===== src/rtl/big_subtractor.sv =====
// -----------------------------------------------------------------------------
// big_subtractor
//
// Two-stage pipelined 17-bit minus 8-bit unsigned subtractor.
//   Stage 1 subtracts the subtrahend from the low byte of the minuend and
//   captures the resulting low-byte borrow.
//   Stage 2 propagates that borrow into the upper 9 bits. It then publishes
//   the difference, the final borrow and the bookkeeping outputs.
// One operand pair is accepted every cycle, with no backpressure. A result
// appears one edge after the edge that accepted its operands.
//
// Ports
//   clock        : single clock; all state changes on its rising edge
//   reset        : synchronous, active-high; clears all state
//   in_valid     : in1/in2 hold an operand pair to accept this cycle
//   in1[16:0]    : minuend, unsigned
//   in2[7:0]     : subtrahend, unsigned (zero-extended to 17 bits)
//   clear_flag   : clears the sticky underflow flag
//   out_valid    : one-cycle pulse per result
//   out[16:0]    : (in1 - in2) mod 2^17
//   borrow       : in1 < in2 for the result on out
//   underflow    : sticky record that some result had borrow = 1
//   result_count : number of results delivered, modulo 256
// -----------------------------------------------------------------------------
module big_subtractor (
    input  logic        clock,
    input  logic        reset,
    input  logic        in_valid,
    input  logic [16:0] in1,
    input  logic [7:0]  in2,
    input  logic        clear_flag,
    output logic        out_valid,
    output logic [16:0] out,
    output logic        borrow,
    output logic        underflow,
    output logic [7:0]  result_count
);

    localparam int LO_W = 8;
    localparam int HI_W = 9;

    // Stage-1 pipeline registers
    logic            s1_valid;
    logic [LO_W-1:0] s1_d_lo;
    logic            s1_b8;
    logic [HI_W-1:0] s1_hi;

    // Combinational helpers
    logic [LO_W:0]   lo_diff;      // 9-bit low-byte difference; MSB is the borrow
    logic [HI_W-1:0] hi_dec;       // upper bits after absorbing the low-byte borrow
    logic            borrow_next;  // borrow for the whole 17-bit result

    // NOTE: every signal written in always_comb gets a default at the top, so no path leaves it unassigned and no latch is inferred.
    always_comb begin
        lo_diff     = '0;
        hi_dec      = '0;
        borrow_next = 1'b0;

        // Extending both operands by one zero bit makes the MSB of the
        // difference equal to (in1[7:0] < in2). No separate comparator is needed.
        lo_diff     = {1'b0, in1[LO_W-1:0]} - {1'b0, in2};

        hi_dec      = s1_hi - {{(HI_W-1){1'b0}}, s1_b8};
        // The full result goes negative only when the upper bits are all zero
        // and the low byte still has to borrow.
        borrow_next = (s1_hi == '0) && s1_b8;
    end

    // Stage 1: low-byte subtraction
    // NOTE: sequential state is updated with non-blocking assignments (<=). Every register then samples pre-edge values, independent of block ordering.
    // NOTE: the datapath registers are reset as well as the valid bit. An aborted operand then leaves no trace in the pipeline.
    always_ff @(posedge clock) begin
        if (reset) begin
            s1_valid <= 1'b0;
            s1_d_lo  <= '0;
            s1_b8    <= 1'b0;
            s1_hi    <= '0;
        end else begin
            s1_valid <= in_valid;
            if (in_valid) begin
                s1_d_lo <= lo_diff[LO_W-1:0];
                s1_b8   <= lo_diff[LO_W];
                s1_hi   <= in1[16:LO_W];
            end
        end
    end

    // Stage 2: borrow propagation and result publication
    always_ff @(posedge clock) begin
        if (reset) begin
            out_valid    <= 1'b0;
            out          <= '0;
            borrow       <= 1'b0;
            underflow    <= 1'b0;
            result_count <= '0;
        end else begin
            out_valid <= s1_valid;

            // out and borrow hold their values between results.
            if (s1_valid) begin
                out          <= {hi_dec, s1_d_lo};
                borrow       <= borrow_next;
                result_count <= result_count + 8'd1;
            end

            // Setting the flag takes priority over a simultaneous clear.
            if (s1_valid && borrow_next) begin
                underflow <= 1'b1;
            end else if (clear_flag) begin
                underflow <= 1'b0;
            end
        end
    end

endmodule


===== config.mk =====
export PLATFORM = ihp-sg13g2
export DESIGN_NAME = big_subtractor
export DESIGN_NICKNAME = d
export VERILOG_FILES = /design/src/rtl/big_subtractor.sv
export SDC_FILE = /design/constraint.sdc
export NUM_CORES = 1
export LEC_CHECK = 0
export BUFFER_PORTS_ARGS = -buffer_cell sg13g2_buf_4
export CAP_MARGIN = 20
export CORE_ASPECT_RATIO = 1.25
export CORE_MARGIN = 25
export CORE_UTILIZATION = 59
export DETAILED_ROUTE_END_ITERATION = 10
export PLACE_DENSITY = 0.89
export SETUP_SLACK_MARGIN = 0.15
export SYNTH_ARGS = -nofsm -noshare
export SYNTH_HDL_FRONTEND = slang
export SYNTH_SLANG_ARGS = --single-unit
export TNS_END_PERCENT = 5

===== constraint.sdc =====
create_clock -name clock -period 1.9 [get_ports clock]
set_input_delay 0.285 -clock clock [delete_from_list [all_inputs] [get_ports clock]]
set_output_delay 0.285 -clock clock [all_outputs]
set_load 0.005 [all_outputs]

Word level (Yosys, flattened, before mapping):

Index checks and enable logic that the tools add are counted.

* multiplexer cells: 2
* reduce and logical (&&, ||, !) cells: 4
* $add $sub $neg: 3

Operators by type and width (count)
* 9-bit logical NOT: 1
* 8-bit by 8-bit subtractor with 9-bit output: 1
* 9-bit by 1-bit subtractor with 9-bit output: 1
* 8-bit by 1-bit adder with 8-bit output (second input constant): 1
* 1-bit logical AND: 2
* 1-bit two-way mux: 2
* 2-bit nonzero test: 1

* logic and storage cells: 18
* bits of input ports: 29
* output and inout port bits: 28
* register bits: 47

Depth between registers and ports, before layout:

Gate-level depths: netlist of run 1.

* word-level depth: 4
* mapped depth: 6

Least setup slack after synthesis of run 1:

Ideal clock, no wire load.

* path kind: in2reg
* start point: input port in1[0]
* end point: register s1_d_lo[4]
* arrival time: 1.130 ns
* buffers on the path: 0
* setup time: 0.124 ns
* data required time: 1.776 ns
* stages: 6
* path slack: 0.646 ns
* cells stage by stage: nand2b_2 > a221oi_1 > nor3_2 > o21ai_1 > mux2_2 > a21oi_2

* word-level cells in the longest chain between the ends: 1

RTL lines
* start: declaration: RTL line 29 `input logic [16:0] in1,`
* 8-bit by 8-bit subtractor with 9-bit output: RTL line 61 `lo_diff = {1'b0, in1[LO_W-1:0]} - {1'b0, in2};`
* end signal: assignment: RTL line 81 `s1_d_lo <= lo_diff[LO_W-1:0];`
* end: declaration: RTL line 44 `logic [LO_W-1:0] s1_d_lo;`

Every way passes these cells.
A chain may end at the register's enable or synchronous reset.

==> results.py, run 1 <==
metrics = {
    "outcome": {
        "outcome": "completed",
    },
    "power_and_ir_drop": {
        "combinationalPowerShare_pct": 10.5,
        "total_power_mw": 2.006,
        "power_leakage_nw": 131.6,
        "peakVddDrop_uv": 2761,
        "proportion_of_power_drawn_by_flip_flops_and_latches_pct": 70.5,
        "int_pwr_mw": 1.675,
        "switchingPower_mw": 0.3317,
        "power_density_nw_per_um2": 353.3,
        "sw_frac_of_total_pct": 16.53,
        "pwr-share-clk_pct": 18.9,
    },
    "flow_run": {
        "max_cap_viols": 0,
    },
    "die": {
        "placementRows": 25,
        "start_util_pct": 60.65,
        "fp.dieArea_sq_um": 18580,
        "floorplan.die.height_um": 146.3,
        "tapcell.inserted": 0,
        "die_w_um": 127.0,
        "io_pins": 57,
        "coreArea_sq_um": 7212,
    },
    "clock_tree": {
        "cts_root_buf": "sg13g2_buf_4",
        "cts_made_buffers": 9,
        "clkSlewWorstSetupHoldPaths_ps": 40,
        "tritoncts": "done",
        "ctsHtreeMaxLevel": 3,
        "postCtsSetupRepairBufs": 0,
        "maximum_clock_insertion_buffer_count": 2,
        "ctsResizeCount": 0,
        "cts_sinks": 47,
        "cts-hold-fix-buffers": 0,
        "clkLatencyLatePin_ps": 230,
    },
    "routing": {
        "postRouteWirelength_um": 8220,
        "route.detailed.vias_per_inst": 5.403,
        "route.detailed.drc": 0,
        "first_pass_iters": 4,
        "dr.first_iter.drc_count": 130,
        "detail_route.wl_per_cell_um": 21.24,
        "drtAntennaViolNets": 0,
        "via_count": 2091,
    },
    "min_path": {
        "holdPathEnd": "underflow",
        "timing.hold.worst.class": "primary input to register",
        "min_from": "reset",
        "whs_path_depth": 2,
    },
    "finish": {
        "final_cell_count_without_fillers": 387,
        "layout-area-overhead-vs-synth_pct": 29.82,
        "n_antenna_cell": 0,
        "final_cell_area_excluding_filler_cells_sq_um": 5679,
        "num-nets-final": 417,
        "post_route_cells_drive_above_1_share_pct": 18.09,
    },
    "placement": {
        "detailedPlace.worstSlack_ps": 488.6,
        "detailed_place.area_sq_um": 5543,
        "gpl.final_weighted_congestion": 0.5128,
        "place.detailed.instances": 377,
        "post-dp-hpwl_um": 6859,
        "port_buffers": 56,
    },
    "sta": {
        "transition_time_at_the_pin_with_the_least_slew_margin_ps": 234.8,
        "timing.final.setup_violations": 0,
        "timing.fmax_ghz": 0.8092,
        "final_period_minus_worst_setup_slack_ps": 1236,
        "fin_worst_skew_ps": 6.268,
        "final_hold_viol_count": 0,
        "final.period_utilization_pct": 65.04,
        "unrepaired_setup_endpoints_after_global_routing": "false",
        "max_fanout_violation_count": 0,
        "tns_ps": 0,
        "fin_ws_ps": 664.3,
        "final_max_slew_viol_count": 0,
        "slew_headroom_pct": 90.64,
    },
    "setup_path": {
        "endpoint_arrival_time_on_the_critical_path_ps": 1350,
        "setup.worst_path.end_class": "register",
        "worst-setup-path-type": "register to register",
        "critPathMaxFanout": 8,
        "cp-startpoint": "s1_valid",
        "crit_path_start_kind": "register",
        "reg2reg_setup_slack_ps": 660,
        "cp.required_ps": 2020,
        "path_cells": "nand3_1 > nor2_1 > nand4_1 > nor2_1 > xnor2_1 > nor2_1",
        "reg2reg_to": "result_count[7]",
        "rr_startpoint": "s1_valid",
        "worst_r2r_path_depth": 6,
        "critical_path.slowest_cell": "sg13g2_dfrbpq_1",
        "kind_of_cell_with_the_highest_combined_delay_on_the_critical_path": "simple AND/OR/NAND/NOR gates",
        "crit_path_max_incr_delay_ps": 260,
        "worstPathBufferInverterCount": 0,
        "cp_common_cell": "sg13g2_nor2_1",
    },
    "yosys": {
        "synth-warning-count": 1,
        "mappedNetlistArea_sq_um": 4375,
        "ys_seq_elements": 47,
        "synth_area_leaders": "sg13g2_dfrbpq_1 53%, sg13g2_nand2_1 7.8%, sg13g2_a21oi_1 7.1%, sg13g2_xnor2_1 6.0%, sg13g2_o21ai_1 4.6%",
        "yosys.cell_types.count": 28,
        "syn_inst": 272,
        "synth.largest_area_cell": "sg13g2_dfrbpq_1",
        "dominantRegCellSynth": "sg13g2_dfrbpq_1",
        "synth.avg_cell_area_sq_um": 16.08,
        "ys_seq_area_share_pct": 52.63,
        "synth_top_cell_area_share_pct": 52.63,
    },
    "grt": {
        "grt_antenna_before_repair": 0,
        "first_global_vias": 2123,
        "globalRouteOverflowTotal": 0,
        "grt_usage_pct": 6.464,
        "grt_first_pass_wirelength_um": 13320,
        "grt_start_max_net_pins": 9,
    },
}
[worst reg2reg max path, stage delays in order (launching register included)]
cell and delay, ps:
sg13g2_dfrbpq_1 260, sg13g2_nand3_1 160, sg13g2_nor2_1 220, sg13g2_nand4_1 230, sg13g2_nor2_1 110, sg13g2_xnor2_1 110, sg13g2_nor2_1 40
[cell usage after synthesis (2+ instances only)]
library cell / count
sg13g2_a21oi_1: 34
sg13g2_buf_1: 12
sg13g2_dfrbpq_1: 47
sg13g2_inv_1: 10
sg13g2_mux2_1: 2
sg13g2_nand2_1: 47
sg13g2_nand2b_1: 9
sg13g2_nand3_1: 7
sg13g2_nand3b_1: 3
sg13g2_nand4_1: 3
sg13g2_nor2_1: 27
sg13g2_nor2b_1: 6
sg13g2_nor3_1: 6
sg13g2_nor4_1: 2
sg13g2_o21ai_1: 22
sg13g2_xnor2_1: 18
sg13g2_xor2_1: 6
[cells by family (layout without fill, tap and decap cells)]
kind of cell,after synthesis,count (layout),synth area share [%]
flops,47,47,52.63
xor+xnor,24,24,7.964
compound gates,58,58,12.28
mux,3,3,1.286
buf+inv,22,91,3.235
simple gates,117,117,22.44
other cells,1,47,0.1659
[power groups by stage]
stage               sequential [mW]  combinational (mW)  clock [mW]
finish                         1.41               0.212       0.380
global route                   1.42               0.235       0.432
CTS                            1.41               0.211       0.391
detailed placement             1.43               0.210           0
global placement               1.43               0.203           0
floorplan                      1.43               0.122           0
[layer usage]
layer   routed length [um]  track usage (%)
Metal2                4751            17.93
Metal3                3290            8.906
Metal4                 178                0
Metal5                   0                0
[worst max-delay path by stage]
stage / to / depth (start not counted)
after detailed placement: s1_d_lo[6] / 7
after global routing: result_count[7] / 6
final: result_count[7] / 6
after CTS: result_count[7] / 6
after global placement: s1_d_lo[6] / 7
after floorplan: s1_d_lo[4] / 6
[cell usage in the layout (no fill, tap or decap)]
cell             netlist  routed
sg13g2_a21oi_1        34      34
sg13g2_nor4_2          1       1
sg13g2_xor2_1          6       6
sg13g2_nand2b_2        1       1
sg13g2_nor4_1          2       2
sg13g2_a21oi_2         1       1
sg13g2_buf_4           0      65
sg13g2_nor2_1         27      27
sg13g2_nor3_1          6       6
sg13g2_xnor2_1        18      18
sg13g2_a221oi_1        1       1
sg13g2_mux2_2          1       1
sg13g2_o21ai_1        22      22
sg13g2_nand3b_1        3       3
sg13g2_mux2_1          2       2
sg13g2_or4_1           1       1
sg13g2_or2_1           1       1
sg13g2_and3_1          1       1
sg13g2_nor2b_1         6       6
sg13g2_inv_1          10      11
sg13g2_nor3_2          1       1
sg13g2_tiehi           1      47
sg13g2_nand3_1         7       7
sg13g2_and2_1          1       1
sg13g2_nand2_1        47      47
sg13g2_nand2b_1        9       9
sg13g2_dfrbpq_1       47      47
sg13g2_buf_1          12      15
sg13g2_nand4_1         3       3
[through the flow]
stage | hold WS (ps) | util (%)
after floorplan | 266.3 | -
after global placement | 280.8 | 76.86
after detailed placement | 280.2 | 76.86
after CTS | 196.2 | 78.74
after global routing | 175.9 | 78.74
final | 202.4 | 78.74
[registers in the layout (all words and copies together), names as in the netlist]
register / count
borrow: 1
out: 17
out_valid: 1
result_count: 8
s1_b8: 1
s1_d_lo: 8
s1_hi: 9
s1_valid: 1
underflow: 1
[final cells by class]
type                       count  area (sq um)
timing repair buffer          71         921.7
fill                         307          1533
multi-input combinational    202          1923
clock inverter                 1         5.443
tie                           47         341.1
sequential                    47          2302
clock buffer                   9         130.6
inverter                      10         54.43
(Power assumes the default switching activity.)
==> inputs of run 2 (changes only) <==
--- a/config.mk
+++ b/config.mk
@@ -9,9 +9,9 @@
 export CAP_MARGIN = 20
 export CORE_ASPECT_RATIO = 1.25
 export CORE_MARGIN = 25
-export CORE_UTILIZATION = 59
+export CORE_UTILIZATION = 49
 export DETAILED_ROUTE_END_ITERATION = 10
-export PLACE_DENSITY = 0.89
+export PLACE_DENSITY = 0.79
 export SETUP_SLACK_MARGIN = 0.15
 export SYNTH_ARGS = -nofsm -noshare
 export SYNTH_HDL_FRONTEND = slang
==> constraint.sdc (replaced) <==
create_clock -name clock -period 1.04 [get_ports clock]
set_input_delay 0.156 -clock clock [delete_from_list [all_inputs] [get_ports clock]]
set_output_delay 0.156 -clock clock [all_outputs]
set_load 0.005 [all_outputs]
==> run 2 against run 1 <==
  * The run now ends with negative setup slack unresolved
  * Largest power group unchanged
  * Worst hold slack got worse by 140 ps
  * Critical endpoint is now out[16]
  * Die area is 13% higher
  * Highest routed layer unchanged
  * Sequential power increased by 83%
==> results.py, run 2 (synthesis gave the netlist of run 1 again) <==
metrics = {
    "finish": {
        "seqCellArea_sq_um": 2304,
        "layout-area-overhead-vs-synth_pct": 36.58,
        "largest_register_ffs": 17,
        "post_route_cells_drive_above_1_share_pct": 21.07,
        "layout_commonest_cell": "sg13g2_buf_4",
        "num-fill-cells": 441,
        "n_antenna_cell": 0,
        "finalCoreUtilization_pct": 69.69,
        "max_flop_register": "out",
        "multi_input_area_sq_um": 1970,
        "most-common-layout-cells": "66 x sg13g2_buf_4, 47 x sg13g2_tiehi, 46 x sg13g2_nand2_1, 46 x sg13g2_dfrbpq_1, 34 x sg13g2_a21oi_1",
        "num-nets-final": 443,
        "largestRegisters": "out: 17 flops, s1_hi: 9 flops",
    },
    "die": {
        "placementRows": 27,
        "coreArea_sq_um": 8573,
        "tapcell.inserted": 0,
        "io_pins": 57,
        "fp.dieArea_sq_um": 20940,
        "start_util_pct": 51.03,
        "die_w_um": 134.5,
        "floorplan.die.height_um": 155.6,
    },
    "clock_tree": {
        "tritoncts": "done",
        "clkLatencyLatePin_ps": 230,
        "cts_root_buf": "sg13g2_buf_4",
        "maximum_clock_insertion_buffer_count": 2,
        "cts_sinks": 47,
        "cts_made_buffers": 9,
        "clkSlewWorstSetupHoldPaths_ps": 50,
        "cts-hold-fix-buffers": 0,
        "ctsHtreeMaxLevel": 3,
    },
    "sta": {
        "slew_headroom_pct": 90.16,
        "timing.final.setup_violations": 2,
        "timing.fmax_ghz": 0.9377,
        "final.period_utilization_pct": 102.5,
        "final_hold_viol_count": 0,
        "final_max_slew_viol_count": 0,
        "max_fanout_violation_count": 0,
        "fin_worst_skew_ps": 2.603,
        "final_period_minus_worst_setup_slack_ps": 1066,
        "transition_time_at_the_pin_with_the_least_slew_margin_ps": 246.6,
        "unrepaired_setup_endpoints_after_global_routing": "true",
        "fin_ws_ps": -26.42,
    },
    "grt": {
        "globalRouteOverflowTotal": 0,
        "grt_antenna_before_repair": 0,
        "grt_first_pass_wirelength_um": 13370,
        "grt_start_max_net_pins": 9,
        "first_global_vias": 2173,
        "grt_usage_pct": 5.721,
    },
    "setup_path": {
        "endpoint_arrival_time_on_the_critical_path_ps": 1180,
        "path_cells": "nand2b_1 > or4_1 > nor4_2 > buf_2 > o21ai_1 > or2_1",
        "worstPathBufferInverterCount": 1,
        "worst-setup-path-type": "register to register",
        "cp.required_ps": 1160,
        "critical_path.slowest_cell": "sg13g2_or4_1",
        "critPathMaxFanout": 3,
        "crit_path_start_kind": "register",
        "crit_path_max_incr_delay_ps": 200,
        "setup.worst_path.end_class": "register",
        "kind_of_cell_with_the_highest_combined_delay_on_the_critical_path": "simple AND/OR/NAND/NOR gates",
    },
    "routing": {
        "dr.first_iter.drc_count": 100,
        "detail_route.wl_per_cell_um": 20.33,
        "first_pass_iters": 4,
        "postRouteWirelength_um": 8396,
        "route.detailed.vias_per_inst": 5.133,
        "drtAntennaViolNets": 0,
        "via_count": 2120,
        "route.detailed.drc": 0,
    },
    "power_and_ir_drop": {
        "combinationalPowerShare_pct": 11.6,
        "peakVddDrop_uv": 4602,
        "sw_frac_of_total_pct": 16.57,
        "total_power_mw": 3.702,
        "switchingPower_mw": 0.6134,
        "power_density_nw_per_um2": 619.6,
        "int_pwr_mw": 3.088,
        "pwr-share-clk_pct": 18.7,
        "proportion_of_power_drawn_by_flip_flops_and_latches_pct": 69.6,
        "power_leakage_nw": 193.7,
    },
    "placement": {
        "detailedPlace.worstSlack_ps": -177.6,
        "post-dp-hpwl_um": 6874,
        "port_buffers": 56,
        "gpl.final_weighted_congestion": 0.5156,
    },
    "outcome": {
        "violations_in_the_final_reports": "negative setup slack",
        "outcome": "complete, but fails checks",
    },
    "min_path": {
        "timing.hold.worst.class": "primary input to register",
    },
    "flow_run": {
        "max_cap_viols": 0,
    },
}
run 2: changes by cell type in the layout (fill, tap and decap cells not counted), moves of 2 or more:
cell | before | now
sg13g2_nor3_1 | 6 | 4
sg13g2_nor4_2 | 1 | 3
sg13g2_nor2_2 | 0 | 2
sg13g2_buf_1 | 15 | 32
sg13g2_nor3_2 | 1 | 3
sg13g2_nor4_1 | 2 | 0
sg13g2_buf_2 | 0 | 7
sg13g2_nor2_1 | 27 | 25
run 2: cell type report:
cell class / instances / share of cell area [%]
Timing Repair Buffer: 97 / 19.56
Inverter: 10 / 0.9110
Clock buffer: 9 / 2.186
Clock inverter: 1 / 0.09110
Multi-Input combinational cell: 202 / 32.98
Sequential cell: 47 / 38.57
Tie cell: 47 / 5.709
run 2: repair_timing:
item | in CTS | in global routing
pin swaps | 14 | 12
setup endpoints to repair | 21 | 24
endpoints found under the hold margin | 0 | 0
resized for setup | 9 | 6
setup buffers | 0 | 1
run 2: path summary, 6_finish.rpt:
path / to / startpoint / depth (start not counted) / slack (ps)
min reg2reg: s1_d_lo[6] / s1_d_lo[6] / 2 / 290
max: out[16] / s1_hi[0] / 6 / -30
min: underflow / reset / 2 / 70
max reg2reg: out[16] / s1_hi[0] / 6 / -30
run 2: stage by stage:
step                setup TNS, ps  area [sq um]  hold WS (ps)  cells
CTS                        -14.66          5944         58.45    412
detailed placement         -693.6          5739         283.9    402
floorplan                  -98.54          4708         261.8    318
global route               -351.9          5975         47.18    413
global placement           -525.4          5739         280.8    402
finish                     -43.45          5975         66.77    413
run 2: metal layers:
metal   routed length [um]  vias to the layer above  track usage, %  part of all wire (%)
Metal5                   0                        -               0                     0
Metal4                  69                        0               0                  0.82
Metal3                3531                       23           8.179                    42
Metal2                4796                      920           15.53                    57
Metal1                   -                     1177               -                     -
run 2: power groups by stage:
stage | registers [mW] | logic [mW] | clock network (mW)
finish | 2.58 | 0.430 | 0.694
global route | 2.58 | 0.480 | 0.788
CTS | 2.58 | 0.425 | 0.719
detailed placement | 2.61 | 0.414 | 0
global placement | 2.60 | 0.403 | 0
floorplan | 2.60 | 0.222 | 0
